**src/rtl/pc_call_stack_unit.sv**
```systemverilog
// rtl/pc_call_stack_unit.sv - program counter with circular return-address stack
// and a single interrupt save slot.
module pc_call_stack_unit #(
    parameter int            PC_W    = 12,
    parameter int            DISP_W  = 8,
    parameter int            DEPTH   = 8,
    parameter logic [PC_W-1:0] RST_VEC = 'h000,
    parameter logic [PC_W-1:0] INT_VEC = 'h001
) (
    input  logic                         clkg,
    input  logic                         rst,
    input  logic                         en,
    input  logic [2:0]                   op,
    input  logic [PC_W-1:0]              target,
    input  logic [DISP_W-1:0]            disp,
    input  logic                         err_clr,
    output logic [PC_W-1:0]              pc_o,
    output logic [$clog2(DEPTH+1)-1:0]   sp_o,
    output logic                         stk_empty,
    output logic                         stk_full,
    output logic                         int_act,
    output logic                         ovf_err,
    output logic                         unf_err
);

    localparam int SP_W  = $clog2(DEPTH + 1);
    localparam int PTR_W = $clog2(DEPTH);
    localparam logic [PTR_W-1:0] PTR_LAST = PTR_W'(DEPTH - 1);
    localparam logic [SP_W-1:0]  SP_FULL  = SP_W'(DEPTH);

    localparam logic [2:0] OP_HOLD = 3'd0;
    localparam logic [2:0] OP_INC  = 3'd1;
    localparam logic [2:0] OP_JMP  = 3'd2;
    localparam logic [2:0] OP_BR   = 3'd3;
    localparam logic [2:0] OP_CALL = 3'd4;
    localparam logic [2:0] OP_RET  = 3'd5;
    localparam logic [2:0] OP_INT  = 3'd6;
    localparam logic [2:0] OP_RETI = 3'd7;

    logic [PC_W-1:0]  stack [DEPTH];
    logic [PTR_W-1:0] wptr;
    logic [PTR_W-1:0] wptr_next;
    logic [PTR_W-1:0] wptr_prev;
    logic [PC_W-1:0]  int_save;
    logic [PC_W-1:0]  pc_inc;
    logic [PC_W-1:0]  pc_br;
    logic [PC_W-1:0]  disp_ext;
    logic [PC_W-1:0]  ret_addr;
    logic             is_full;
    logic             is_empty;

    // Pointer wraps explicitly so non-power-of-two depths stay circular.
    always_comb begin
        wptr_next = (wptr == PTR_LAST) ? '0 : wptr + PTR_W'(1);
        wptr_prev = (wptr == '0) ? PTR_LAST : wptr - PTR_W'(1);
        disp_ext  = {{(PC_W - DISP_W){disp[DISP_W-1]}}, disp};
        pc_inc    = pc_o + PC_W'(1);
        pc_br     = pc_inc + disp_ext;
        ret_addr  = stack[wptr_prev];
        is_full   = (sp_o == SP_FULL);
        is_empty  = (sp_o == '0);
    end

    assign stk_full  = is_full;
    assign stk_empty = is_empty;

    // Stack storage is not reset; only sp decides which entries are meaningful.
    always_ff @(posedge clkg) begin
        if (en && op == OP_CALL) begin
            stack[wptr] <= pc_inc;
        end
    end

    always_ff @(posedge clkg or posedge rst) begin
        if (rst) begin
            pc_o     <= RST_VEC;
            sp_o     <= '0;
            wptr     <= '0;
            int_act  <= 1'b0;
            int_save <= '0;
            ovf_err  <= 1'b0;
            unf_err  <= 1'b0;
        end else if (en) begin
            // Clear first so an error raised in the same cycle overrides it.
            if (err_clr) begin
                ovf_err <= 1'b0;
                unf_err <= 1'b0;
            end
            case (op)
                OP_HOLD: ;
                OP_INC:  pc_o <= pc_inc;
                OP_JMP:  pc_o <= target;
                OP_BR:   pc_o <= pc_br;
                OP_CALL: begin
                    pc_o <= target;
                    wptr <= wptr_next;
                    if (is_full) begin
                        ovf_err <= 1'b1;
                    end else begin
                        sp_o <= sp_o + SP_W'(1);
                    end
                end
                OP_RET: begin
                    if (is_empty) begin
                        pc_o    <= pc_inc;
                        unf_err <= 1'b1;
                    end else begin
                        pc_o <= ret_addr;
                        wptr <= wptr_prev;
                        sp_o <= sp_o - SP_W'(1);
                    end
                end
                OP_INT: begin
                    if (!int_act) begin
                        int_save <= pc_o;
                        pc_o     <= INT_VEC;
                        int_act  <= 1'b1;
                    end
                end
                OP_RETI: begin
                    if (int_act) begin
                        pc_o    <= int_save;
                        int_act <= 1'b0;
                    end else begin
                        pc_o <= pc_inc;
                    end
                end
                default: ;
            endcase
        end
    end

endmodule

```
**config.mk**
```make
export PLATFORM = ihp-sg13g2
export DESIGN_NAME = pc_call_stack_unit
export DESIGN_NICKNAME = d
export VERILOG_FILES = /design/src/rtl/pc_call_stack_unit.sv
export SDC_FILE = /design/constraint.sdc
export NUM_CORES = 1
export LEC_CHECK = 0
export ABC_AREA = 1
export BUFFER_PORTS_ARGS = -buffer_cell sg13g2_buf_4
export CELL_PAD_IN_SITES_DETAIL_PLACEMENT = 1
export CELL_PAD_IN_SITES_GLOBAL_PLACEMENT = 2
export CORE_MARGIN = 25
export CORE_UTILIZATION = 43
export CTS_CLUSTER_DIAMETER = 200
export CTS_CLUSTER_SIZE = 6
export DETAILED_ROUTE_END_ITERATION = 6
export GPL_ROUTABILITY_DRIVEN = 0
export PLACE_DENSITY = 0.84
export SLEW_MARGIN = 20
export SYNTH_ARGS = -nofsm -noshare
export SYNTH_HDL_FRONTEND = slang
export SYNTH_SLANG_ARGS = --single-unit
```
**constraint.sdc**
```tcl
create_clock -name clkg -period 5.3 [get_ports clkg]
set_input_delay 1.325 -clock clkg [delete_from_list [all_inputs] [get_ports clkg]]
set_output_delay 1.325 -clock clkg [all_outputs]
set_load 0.005 [all_outputs]
```
==> flow_summary.yaml, run 1 <==
timing:
  fin_crit_ns: 2.72
  setup_viol: 0
  clock.fmax_ghz: 0.367
  maxSlewViolCount: 0
  rsz0062_at_grt: "no"
  finalClockSkew_ns: 0.00785
  slew_headroom_pct: 78.8
  hold_viol: 0
  worst_slew_pin_slew_ns: 0.533
  drv_fanout: 1
  setup_tns_ns: 0
  final.period_utilization_pct: 51.4
critical_path:
  cp-startpoint: "disp[0]"
  cp-end-kind: "flop"
  timing.critical_path.buf_inv: 2
  max_stage_delay_ns: 0.18
  path_max_fanout: 3
  cp.arrival_ns: 2.97
  cp_slowest_cell: "o21ai_1"
  path_common_cell: "nand2_1"
  worstPathRequired_ns: 5.54
  r2r_start: "pc_o[0]"
  start_kind: "input pin"
  crit_type: "in -> reg"
  path_delay_family: "simple AND/OR/NAND/NOR gates"
  crit_chain: "buf_4 -> nor2b_1 -> a21oi_1 -> o21ai_1 -> nand2_1 -> nand2_2 -> nand2_1 -> nand2_2 -> inv_1 -> a21oi_1 -> nand2b_2 -> nand3_1 -> nand3_1 -> nand2_1 -> nand2_1 -> xnor2_1 -> nand2_1 -> a21oi_1"
logic_synthesis:
  yosys-top-cells-area: "dfrbpq_1 53%, nand2_1 7.0%, a21oi_1 6.0%"
  synth.avg_cell_area_sq_um: 15.5
  synth_ff_type: "dfrbpq_1"
  synth_top_area_share_pct: 52.5
  yosysSeqAreaShare_pct: 52.5
  netlist_instances: 782
  synth-seq-cells: 130
  synth_top_cell_by_area: "dfrbpq_1"
  syn-cell-area_sq_um: 12100
  yosys_warnings: 1
  synth_cell_type_count: 32
clock_network:
  cts_setup_buffers: 0
  cts_tree: "done"
  cts_resized: 0
  cts_max_path_buffers: 3
  clock-sinks: 130
  cts_root_buf: "buf_8"
  htreeDepth: 5
  ctsHoldBuffers: 0
  cts_buffers: 49
  clock_latency_ns: 0.37
  clk_pin_slew_ns: 0.03
power:
  p_int_uw: 3110
  seqPwrFrac_pct: 47.9
  peakVddDrop_mv: 6.24
  p_switching_uw: 1100
  power_density_nw_per_um2: 282
  swShare_pct: 26.2
  power_leakage_uw: 0.803
  power.share.combinational_pct: 22.2
  clockPowerShare_pct: 29.9
drt:
  wl_per_cell_microns: 27.8
  dr_total_vias: 5980
  drc_errors: 0
  via_per_inst: 6.09
  initialDrtViolationCount: 306
  ant_nets: 0
  drtPass1Iterations: 4
  routed_wl_mm: 27.3
global_routing:
  grt_pass1_wl_mm: 42.8
  grt_max_degree: 17
  grt.total_usage_pct: 7.70
  grt_overflow: 0
  antenna_found_initial: 0
  grt_pass1_vias: 6310
final_layout:
  drive_gt1_share_pct: 12.5
  fill_cells: 1860
  syn2layout_area_growth_pct: 23.3
  num_antenna_cells: 0
  nets: 1009
  final_cells: 982
worst_hold_path:
  hold_class: "reg -> reg"
  min-delay-start: "stack[7][1]"
die:
  initial_core_util_pct: 43.6
  pin_count: 48
  die_y_microns: 218
  rows: 44
  die_w_microns: 218
  tapCellCount: 0
  die_area_sq_um: 47500
  core_sq_um: 27800
outcome:
  violations: "fanout limit"
  outcome: "complete, but fails checks"
flow_run:
  cap_violations: 0
placement:
  numPortBuffers: 47
  dpl.cell_count: 931
  hpwl_mm: 20.9
[path summary, 6_finish.rpt]
| kind | endpoint | slack [ns] | cells after the start |
|---|---|---|---|
| worst max-delay path | pc_o[10] | 2.58 | 18 |
| worst min-delay path | stack[7][1] | 0.29 | 2 |
| worst max register to register | pc_o[10] | 3.16 | 17 |
| worst min register to register | stack[7][1] | 0.29 | 2 |
| max in group asynchronous | int_act | 3.07 | 5 |
| min in group asynchronous | sp_o[1] | 1.34 | 2 |
[power groups by stage]
stage                     clock network, uW  logic [uW]  registers [uW]
after floorplan                           0         640            1980
after global placement                    0         896            2020
after detailed placement                  0         928            2030
after CTS                              1270         941            2020
after global routing                   1320        1050            2050
final                                  1260         935            2020
[cells in the mapped netlist (all sizes together), types with 8 or more instances]
master	number
xnor2	17
nand3	41
dfrbpq	130
a22oi	51
inv	63
nor2	89
o21ai	72
buf	50
nand4	13
nand2	130
nor2b	9
a21oi	80
mux2	8
[through the flow]
step	hold slack, ns	instance area (sq um)	setup slack (ns)	total power (uW)	util [%]
3_5_place_dp	0.283	13400	2.20	2960	48.4
4_1_cts	0.291	15000	2.59	4230	53.8
2_1_floorplan	0.266	12800	2.70	2620	-
3_3_place_gp	0.278	13400	2.24	2910	48.4
6_report	0.288	15000	2.58	4210	53.8
5_1_grt	0.299	15000	2.43	4420	53.8
[placed cells by master (no fill, tap or decap), drive strengths merged, types with 3 or more instances in the layout]
master / n
buf: 153
dfrbpq: 130
nand2: 130
tiehi: 96
nor2: 89
a21oi: 80
o21ai: 72
inv: 65
a22oi: 51
nand3: 41
xnor2: 17
nand4: 13
nor2b: 9
mux2: 8
a221oi: 7
nand2b: 6
and2: 4
nor3: 3
xor2: 3
[cell families (layout without fill, tap and decap cells)]
family | Yosys count | after routing | share of synthesized area, %
AND/OR/NAND/NOR | 299 | 299 | 20.1
AO/OA/AOI/OAI | 211 | 211 | 16.9
multiplexers | 8 | 8 | 1.20
other | 1 | 96 | 0.0599
flip-flops | 130 | 130 | 52.5
buffers and inverters | 113 | 218 | 6.78
XOR/XNOR | 20 | 20 | 2.39
[final cells by class]
| type | count | area (sq um) | area share (%) |
|---|---|---|---|
| Multi-Input combinational cell | 538 | 4930 | 32.9 |
| Inverter | 63 | 348 | 2.33 |
| Clock buffer | 49 | 1500 | 10.1 |
| Timing Repair Buffer | 104 | 1100 | 7.33 |
| Tie cell | 96 | 697 | 4.66 |
| Sequential cell | 130 | 6370 | 42.6 |
| Clock inverter | 2 | 10.9 | 0.0728 |
[routing by layer]
metal / global-route usage (%) / up-vias / wire [microns]
Metal2: 20.2 / 2833 / 15600
Metal5: 0 / - / 24
Metal4: 0.111 / 5 / 439
Metal1: - / 3052 / -
Metal3: 11.4 / 90 / 11300
[worst register-to-register path: stages, from the launching register on]
cell and delay, ns:
dfrbpq_1 0.28, nand3_1 0.23, xnor2_1 0.22, xnor2_1 0.18
nand2_1 0.10, nand2_2 0.06, nand2_1 0.07, nand2_2 0.05
inv_1 0.05, a21oi_1 0.11, nand2b_2 0.08, nand3_1 0.08
nand3_1 0.13, nand2_1 0.08, nand2_1 0.07, xnor2_1 0.08
nand2_1 0.06, a21oi_1 0.08
[registers in the layout, indices dropped and copies added (netlist names)]
name / count
stack: 96
int_save: 12
int_act: 1
unf_err: 1
pc_o: 12
sp_o: 4
wptr: 3
ovf_err: 1
(Power assumes the default switching activity.)
==> run 2: changes to the inputs <==
--- a/config.mk
+++ b/config.mk
@@ -10,12 +10,12 @@
 export CELL_PAD_IN_SITES_DETAIL_PLACEMENT = 1
 export CELL_PAD_IN_SITES_GLOBAL_PLACEMENT = 2
 export CORE_MARGIN = 25
-export CORE_UTILIZATION = 43
+export CORE_UTILIZATION = 36
 export CTS_CLUSTER_DIAMETER = 200
 export CTS_CLUSTER_SIZE = 6
 export DETAILED_ROUTE_END_ITERATION = 6
 export GPL_ROUTABILITY_DRIVEN = 0
-export PLACE_DENSITY = 0.84
+export PLACE_DENSITY = 0.75
 export SLEW_MARGIN = 20
 export SYNTH_ARGS = -nofsm -noshare
 export SYNTH_HDL_FRONTEND = slang
==> constraint.sdc (replaced) <==
create_clock -name clkg -period 2.3 [get_ports clkg]
set_input_delay 0.575 -clock clkg [delete_from_list [all_inputs] [get_ports clkg]]
set_output_delay 0.575 -clock clkg [all_outputs]
set_load 0.005 [all_outputs]
==> flow_summary.yaml, run 2 (synthesized netlist as in run 1, its figures left out) <==
critical_path:
  crit_type: "reg -> reg"
  cp-startpoint: "pc_o[0]"
  path_max_fanout: 8
  crit_chain: "nand3_1 -> nor2_2 -> inv_2 -> nor2_2 -> inv_2 -> nor2_2 -> nand2_2 -> nor2_2 -> inv_2 -> nor2_2 -> inv_1 -> nand2_1 -> nand2_2 -> xnor2_1 -> nand2_2 -> nand2_2 -> nand3_1 -> nand2_1 -> nand3_1 -> a21oi_1"
  start_kind: "flop"
  cp-end-kind: "flop"
  max_stage_delay_ns: 0.28
  crit_end: "pc_o[11]"
  worstPathRequired_ns: 2.54
  r2r_start: "pc_o[0]"
  cp_slowest_cell: "dfrbpq_1"
  cp.arrival_ns: 2.30
  r2r_end: "pc_o[11]"
  worstRegToRegCells: 20
  reg2reg_setup_slack_ns: 0.24
  path_common_cell: "nor2_2"
clock_network:
  cts_buffers: 49
  htreeDepth: 5
  cts_tree: "done"
  clock_latency_ns: 0.38
  clk_pin_slew_ns: 0.03
  clock-sinks: 130
  cts_resized: 0
  cts_max_path_buffers: 3
  cts_root_buf: "buf_8"
drt:
  dr_total_vias: 5939
  wl_per_cell_microns: 28.2
  initialDrtViolationCount: 238
  drc_errors: 0
  drtPass1Iterations: 4
  via_per_inst: 5.97
  ant_nets: 0
  routed_wl_mm: 28.0
final_layout:
  final_common_cell: "dfrbpq_1"
  layout_common_cells: "130 x dfrbpq_1, 117 x nand2_1, 96 x tiehi"
  largest_reg_flops: 96
  drive_gt1_share_pct: 13.3
  reg.largest.list: "stack: 96 flops, int_save: 12 flops, pc_o: 12 flops"
  fill_cells: 2299
  num_antenna_cells: 0
  regMostFlops: "stack"
  nets: 1021
  final_cells: 994
  syn2layout_area_growth_pct: 24.3
  final_core_utilization_pct: 45.4
flow_run:
  cap_violations: 0
timing:
  setup_tns_ns: 0
  drv_fanout: 1
  rsz0062_at_grt: "no"
  maxSlewViolCount: 0
  slew_headroom_pct: 84.3
  hold_viol: 0
  finalClockSkew_ns: 0.0209
  fin_hold_ws_ns: 0.288
  setup_viol: 0
  fin_ws_ns: 0.236
  fin_crit_ns: 2.06
  clock.fmax_ghz: 0.484
  final.period_utilization_pct: 89.7
  worst_slew_pin_slew_ns: 0.393
global_routing:
  grt_pass1_wl_mm: 43.9
  grt_max_degree: 17
  grt_pass1_vias: 6382
  antenna_found_initial: 0
  grt_overflow: 0
  grt.total_usage_pct: 6.97
placement:
  hpwl_mm: 21.5
  numPortBuffers: 47
  dpl.cell_count: 939
  pre_cts_ws_ns: 0.127
power:
  peakVddDrop_mv: 7.10
  power_density_nw_per_um2: 647
  power_leakage_uw: 1.13
die:
  core_sq_um: 33200
  tapCellCount: 0
  initial_core_util_pct: 36.5
  die_w_microns: 234
  pin_count: 48
  die_area_sq_um: 54500
  die_y_microns: 234
  rows: 48
worst_hold_path:
  hold_class: "reg -> reg"
outcome:
  outcome: "complete, but fails checks"
  violations: "fanout limit"
[run 2: cell count changes in the layout (fill, tap and decap cells not counted), sizes merged]
cell | previous run | this run
buf | 153 | 165
[run 2: final cells by class]
type	instances	area (sq um)	area share, %
Multi-Input combinational cell	538	4930	32.7
Timing Repair Buffer	116	1210	8.03
Clock buffer	49	1500	9.98
Sequential cell	130	6370	42.3
Clock inverter	2	10.9	0.0723
Inverter	63	348	2.31
Tie cell	96	697	4.62
[run 2: how the worst min path moves through the flow]
| stage | start | endpoint | slack [ns] | depth (start not counted) |
|---|---|---|---|---|
| floorplan | int_save[11] | int_save[11] | 0.27 | 2 |
| global placement | stack[3][3] | stack[3][3] | 0.28 | 2 |
| detailed placement | stack[7][3] | stack[7][3] | 0.28 | 2 |
| CTS | stack[7][3] | stack[7][3] | 0.29 | 2 |
| global route | stack[0][4] | stack[0][4] | 0.30 | 2 |
| finish | int_save[7] | int_save[7] | 0.29 | 2 |
[run 2: power breakdown]
group	total, uW	internal (uW)	switching (uW)
registers	4660	4300	363
logic	2170	823	1350
clock network	2910	2060	846
[run 2: timing repair]
item | 4_1_cts | 5_1_grt
hold buffers | 0 | 0
endpoints found under the hold margin | 0 | 0
setup endpoints to repair | 0 | 1
setup buffers | 0 | 4
[run 2: worst max-delay path: cells and delay by family (launching register included)]
kind	cells	cell delay, ns
DFF	1	0.28
AOI/OAI and AO/OA	1	0.07
buffers and inverters	4	0.21
xor gates and xnor gates	1	0.17
and+or+nand+nor	14	1.23
[run 2: metal layers]
metal	vias up	routed length, microns	global-route usage [%]
Metal1	3080	-	-
Metal4	0	480	0.0319
Metal5	-	0	0
Metal2	2787	15400	17.4
Metal3	72	12200	11.1
[run 2: metrics by stage]
stage | total power (uW) | cell area [sq um]
floorplan | 6030 | 12800
finish | 9740 | 15100
CTS | 9800 | 15000
global placement | 6760 | 13500
detailed placement | 6850 | 13500
global route | 10300 | 15100
==> run 3: changes to the inputs <==
--- a/config.mk
+++ b/config.mk
@@ -5,12 +5,12 @@
 export SDC_FILE = /design/constraint.sdc
 export NUM_CORES = 1
 export LEC_CHECK = 0
-export ABC_AREA = 1
+export ABC_AREA = 0
 export BUFFER_PORTS_ARGS = -buffer_cell sg13g2_buf_4
 export CELL_PAD_IN_SITES_DETAIL_PLACEMENT = 1
 export CELL_PAD_IN_SITES_GLOBAL_PLACEMENT = 2
 export CORE_MARGIN = 25
-export CORE_UTILIZATION = 36
+export CORE_UTILIZATION = 38
 export CTS_CLUSTER_DIAMETER = 200
 export CTS_CLUSTER_SIZE = 6
 export DETAILED_ROUTE_END_ITERATION = 6
==> flow_summary.yaml, run 3 <==
outcome:
  outcome: "complete, but fails checks"
  violations: "fanout limit"
global_routing:
  grt.total_usage_pct: 6.98
  grt_max_degree: 17
  grt_pass1_wl_mm: 44.6
  grt_overflow: 0
  grt_pass1_vias: 6282
  antenna_found_initial: 0
final_layout:
  final_common_cell: "dfrbpq_1"
  final_cells: 934
  nets: 961
  reg.largest.list: "stack: 96 flops, int_save: 12 flops, pc_o: 12 flops"
  largest_reg_flops: 96
  layout_common_cells: "130 x dfrbpq_1, 114 x a21oi_1, 109 x nor2_1"
  drive_gt1_share_pct: 12.3
  syn2layout_area_growth_pct: 19.7
  regMostFlops: "stack"
  num_antenna_cells: 0
  final_core_utilization_pct: 46.8
clock_network:
  ctsHoldBuffers: 0
  cts_resized: 0
  htreeDepth: 5
  cts_buffers: 49
  cts_max_path_buffers: 3
  clock-sinks: 130
  cts_tree: "done"
  cts_root_buf: "buf_8"
  cts_setup_buffers: 0
  clk_pin_slew_ns: 0.02
  clock_latency_ns: 0.37
die:
  core_sq_um: 33600
  rows: 48
  die_y_microns: 236
  pin_count: 48
  die_w_microns: 236
  tapCellCount: 0
  die_area_sq_um: 55700
  initial_core_util_pct: 39.1
timing:
  fin_crit_ns: 2.09
  setup_tns_ns: 0
  final.period_utilization_pct: 90.8
  hold_viol: 0
  rsz0062_at_grt: "no"
  slew_headroom_pct: 84.5
  setup_viol: 0
  finalClockSkew_ns: 0.00821
  drv_fanout: 1
  worst_slew_pin_slew_ns: 0.389
  fin_ws_ns: 0.213
  maxSlewViolCount: 0
  clock.fmax_ghz: 0.479
logic_synthesis:
  yosys-top-cells-area: "dfrbpq_1 48%, a21oi_1 7.9%, mux4_1 6.4%"
  synth-seq-cells: 130
  yosys_warnings: 1
  synth.avg_cell_area_sq_um: 17.9
  synth_commonest_cells: "130 x dfrbpq_1, 114 x a21oi_1, 109 x nor2_1"
  synth.most_common_cell: "dfrbpq_1"
  yosysSeqAreaShare_pct: 48.4
  synth_ff_type: "dfrbpq_1"
  synth_cell_type_count: 39
  synth_top_area_share_pct: 48.4
  netlist_instances: 737
  syn-cell-area_sq_um: 13200
  synth_top_cell_by_area: "dfrbpq_1"
flow_run:
  cap_violations: 0
critical_path:
  crit_type: "reg -> reg"
  worstPathRequired_ns: 2.54
  cp-end-kind: "flop"
  cp.arrival_ns: 2.32
  worstRegToRegCells: 11
  start_kind: "flop"
  path_max_fanout: 8
worst_hold_path:
  hold_class: "reg -> reg"
  holdPathStages: 2
power:
  peakVddDrop_mv: 11.5
  power_density_nw_per_um2: 657
  power_leakage_uw: 1.14
drt:
  drtPass1Iterations: 4
  ant_nets: 0
  initialDrtViolationCount: 266
  routed_wl_mm: 28.5
  drc_errors: 0
  via_per_inst: 6.23
  wl_per_cell_microns: 30.5
  dr_total_vias: 5819
placement:
  dpl.cell_count: 883
  numPortBuffers: 47
  pre_cts_ws_ns: 0.0301
  hpwl_mm: 22.1
-- run 3: changes by cell type in the layout (fill, tap and decap cells not counted), sizes merged, moves of 11 or more --
cell | before | now
and2 | 4 | 18
inv | 65 | 21
a221oi | 7 | 20
nand3 | 41 | 13
a21oi | 80 | 114
nand2 | 130 | 27
xnor2 | 17 | 33
nor2 | 89 | 110
o21ai | 72 | 38
a22oi | 51 | 17
mux4 | 0 | 22
nand4 | 13 | 2
mux2 | 8 | 27
buf | 165 | 177
-- run 3: final timing paths --
kind | end | startpoint | slack, ns
setup / recovery | pc_o[9] | pc_o[0] | 0.21
hold / removal | int_save[0] | int_save[0] | 0.29
setup reg to reg | pc_o[9] | pc_o[0] | 0.21
hold reg to reg | int_save[0] | int_save[0] | 0.29
max in group asynchronous | pc_o[4] | rst | 1.26
min in group asynchronous | sp_o[2] | rst | 0.58
-- run 3: cell type report --
cell class              instances  area, sq um
multi-input cells             510         5740
flip-flops and latches        130         6370
clock buffers                  49         1500
tie cells                      96          697
inverters                      19          105
repair buffers                128         1320
fillers                      2202        17900
clock inverters                 2         10.9
-- run 3: per-layer routing --
layer | track usage, % | vias up | wire length, microns
Metal5 | 0 | - | 0
Metal4 | 0.103 | 0 | 663
Metal3 | 10.9 | 76 | 12500
Metal2 | 17.6 | 2738 | 15300
Metal1 | - | 3005 | -
-- run 3: stage by stage --
stage                     hold WS [ns]  cell area (sq um)  power (uW)
final                            0.293              15700       10300
after global routing             0.312              15700       10900
after CTS                        0.287              15700       10400
after detailed placement         0.279              14200        7480
after global placement           0.275              14200        7360
after floorplan                  0.263              13800        6720
-- run 3: worst max-delay path: stages, from the launching register on --
cell and delay, ns:
dfrbpq_1 0.27, buf_2 0.16, o21ai_1 0.08, a221oi_1 0.28
a221oi_1 0.16, or3_1 0.24, a221oi_1 0.22, o21ai_1 0.13
buf_1 0.13, and3_1 0.11, o21ai_1 0.11, a22oi_1 0.07
-- run 3: cell families after synthesis --
family,share of synthesized area (%)
buffers and inverters,7.90
and+or+nand+nor,14.5
other,0.0552
AOI/OAI and AO/OA,14.8
DFF,48.4
muxes,10.1
xor gates and xnor gates,4.30
-- run 3: where the power goes --
group	switching, uW	internal (uW)	total (uW)
combinational	1320	1350	2670
clock	854	2060	2920
sequential	415	4350	4770
total	2590	7760	10300
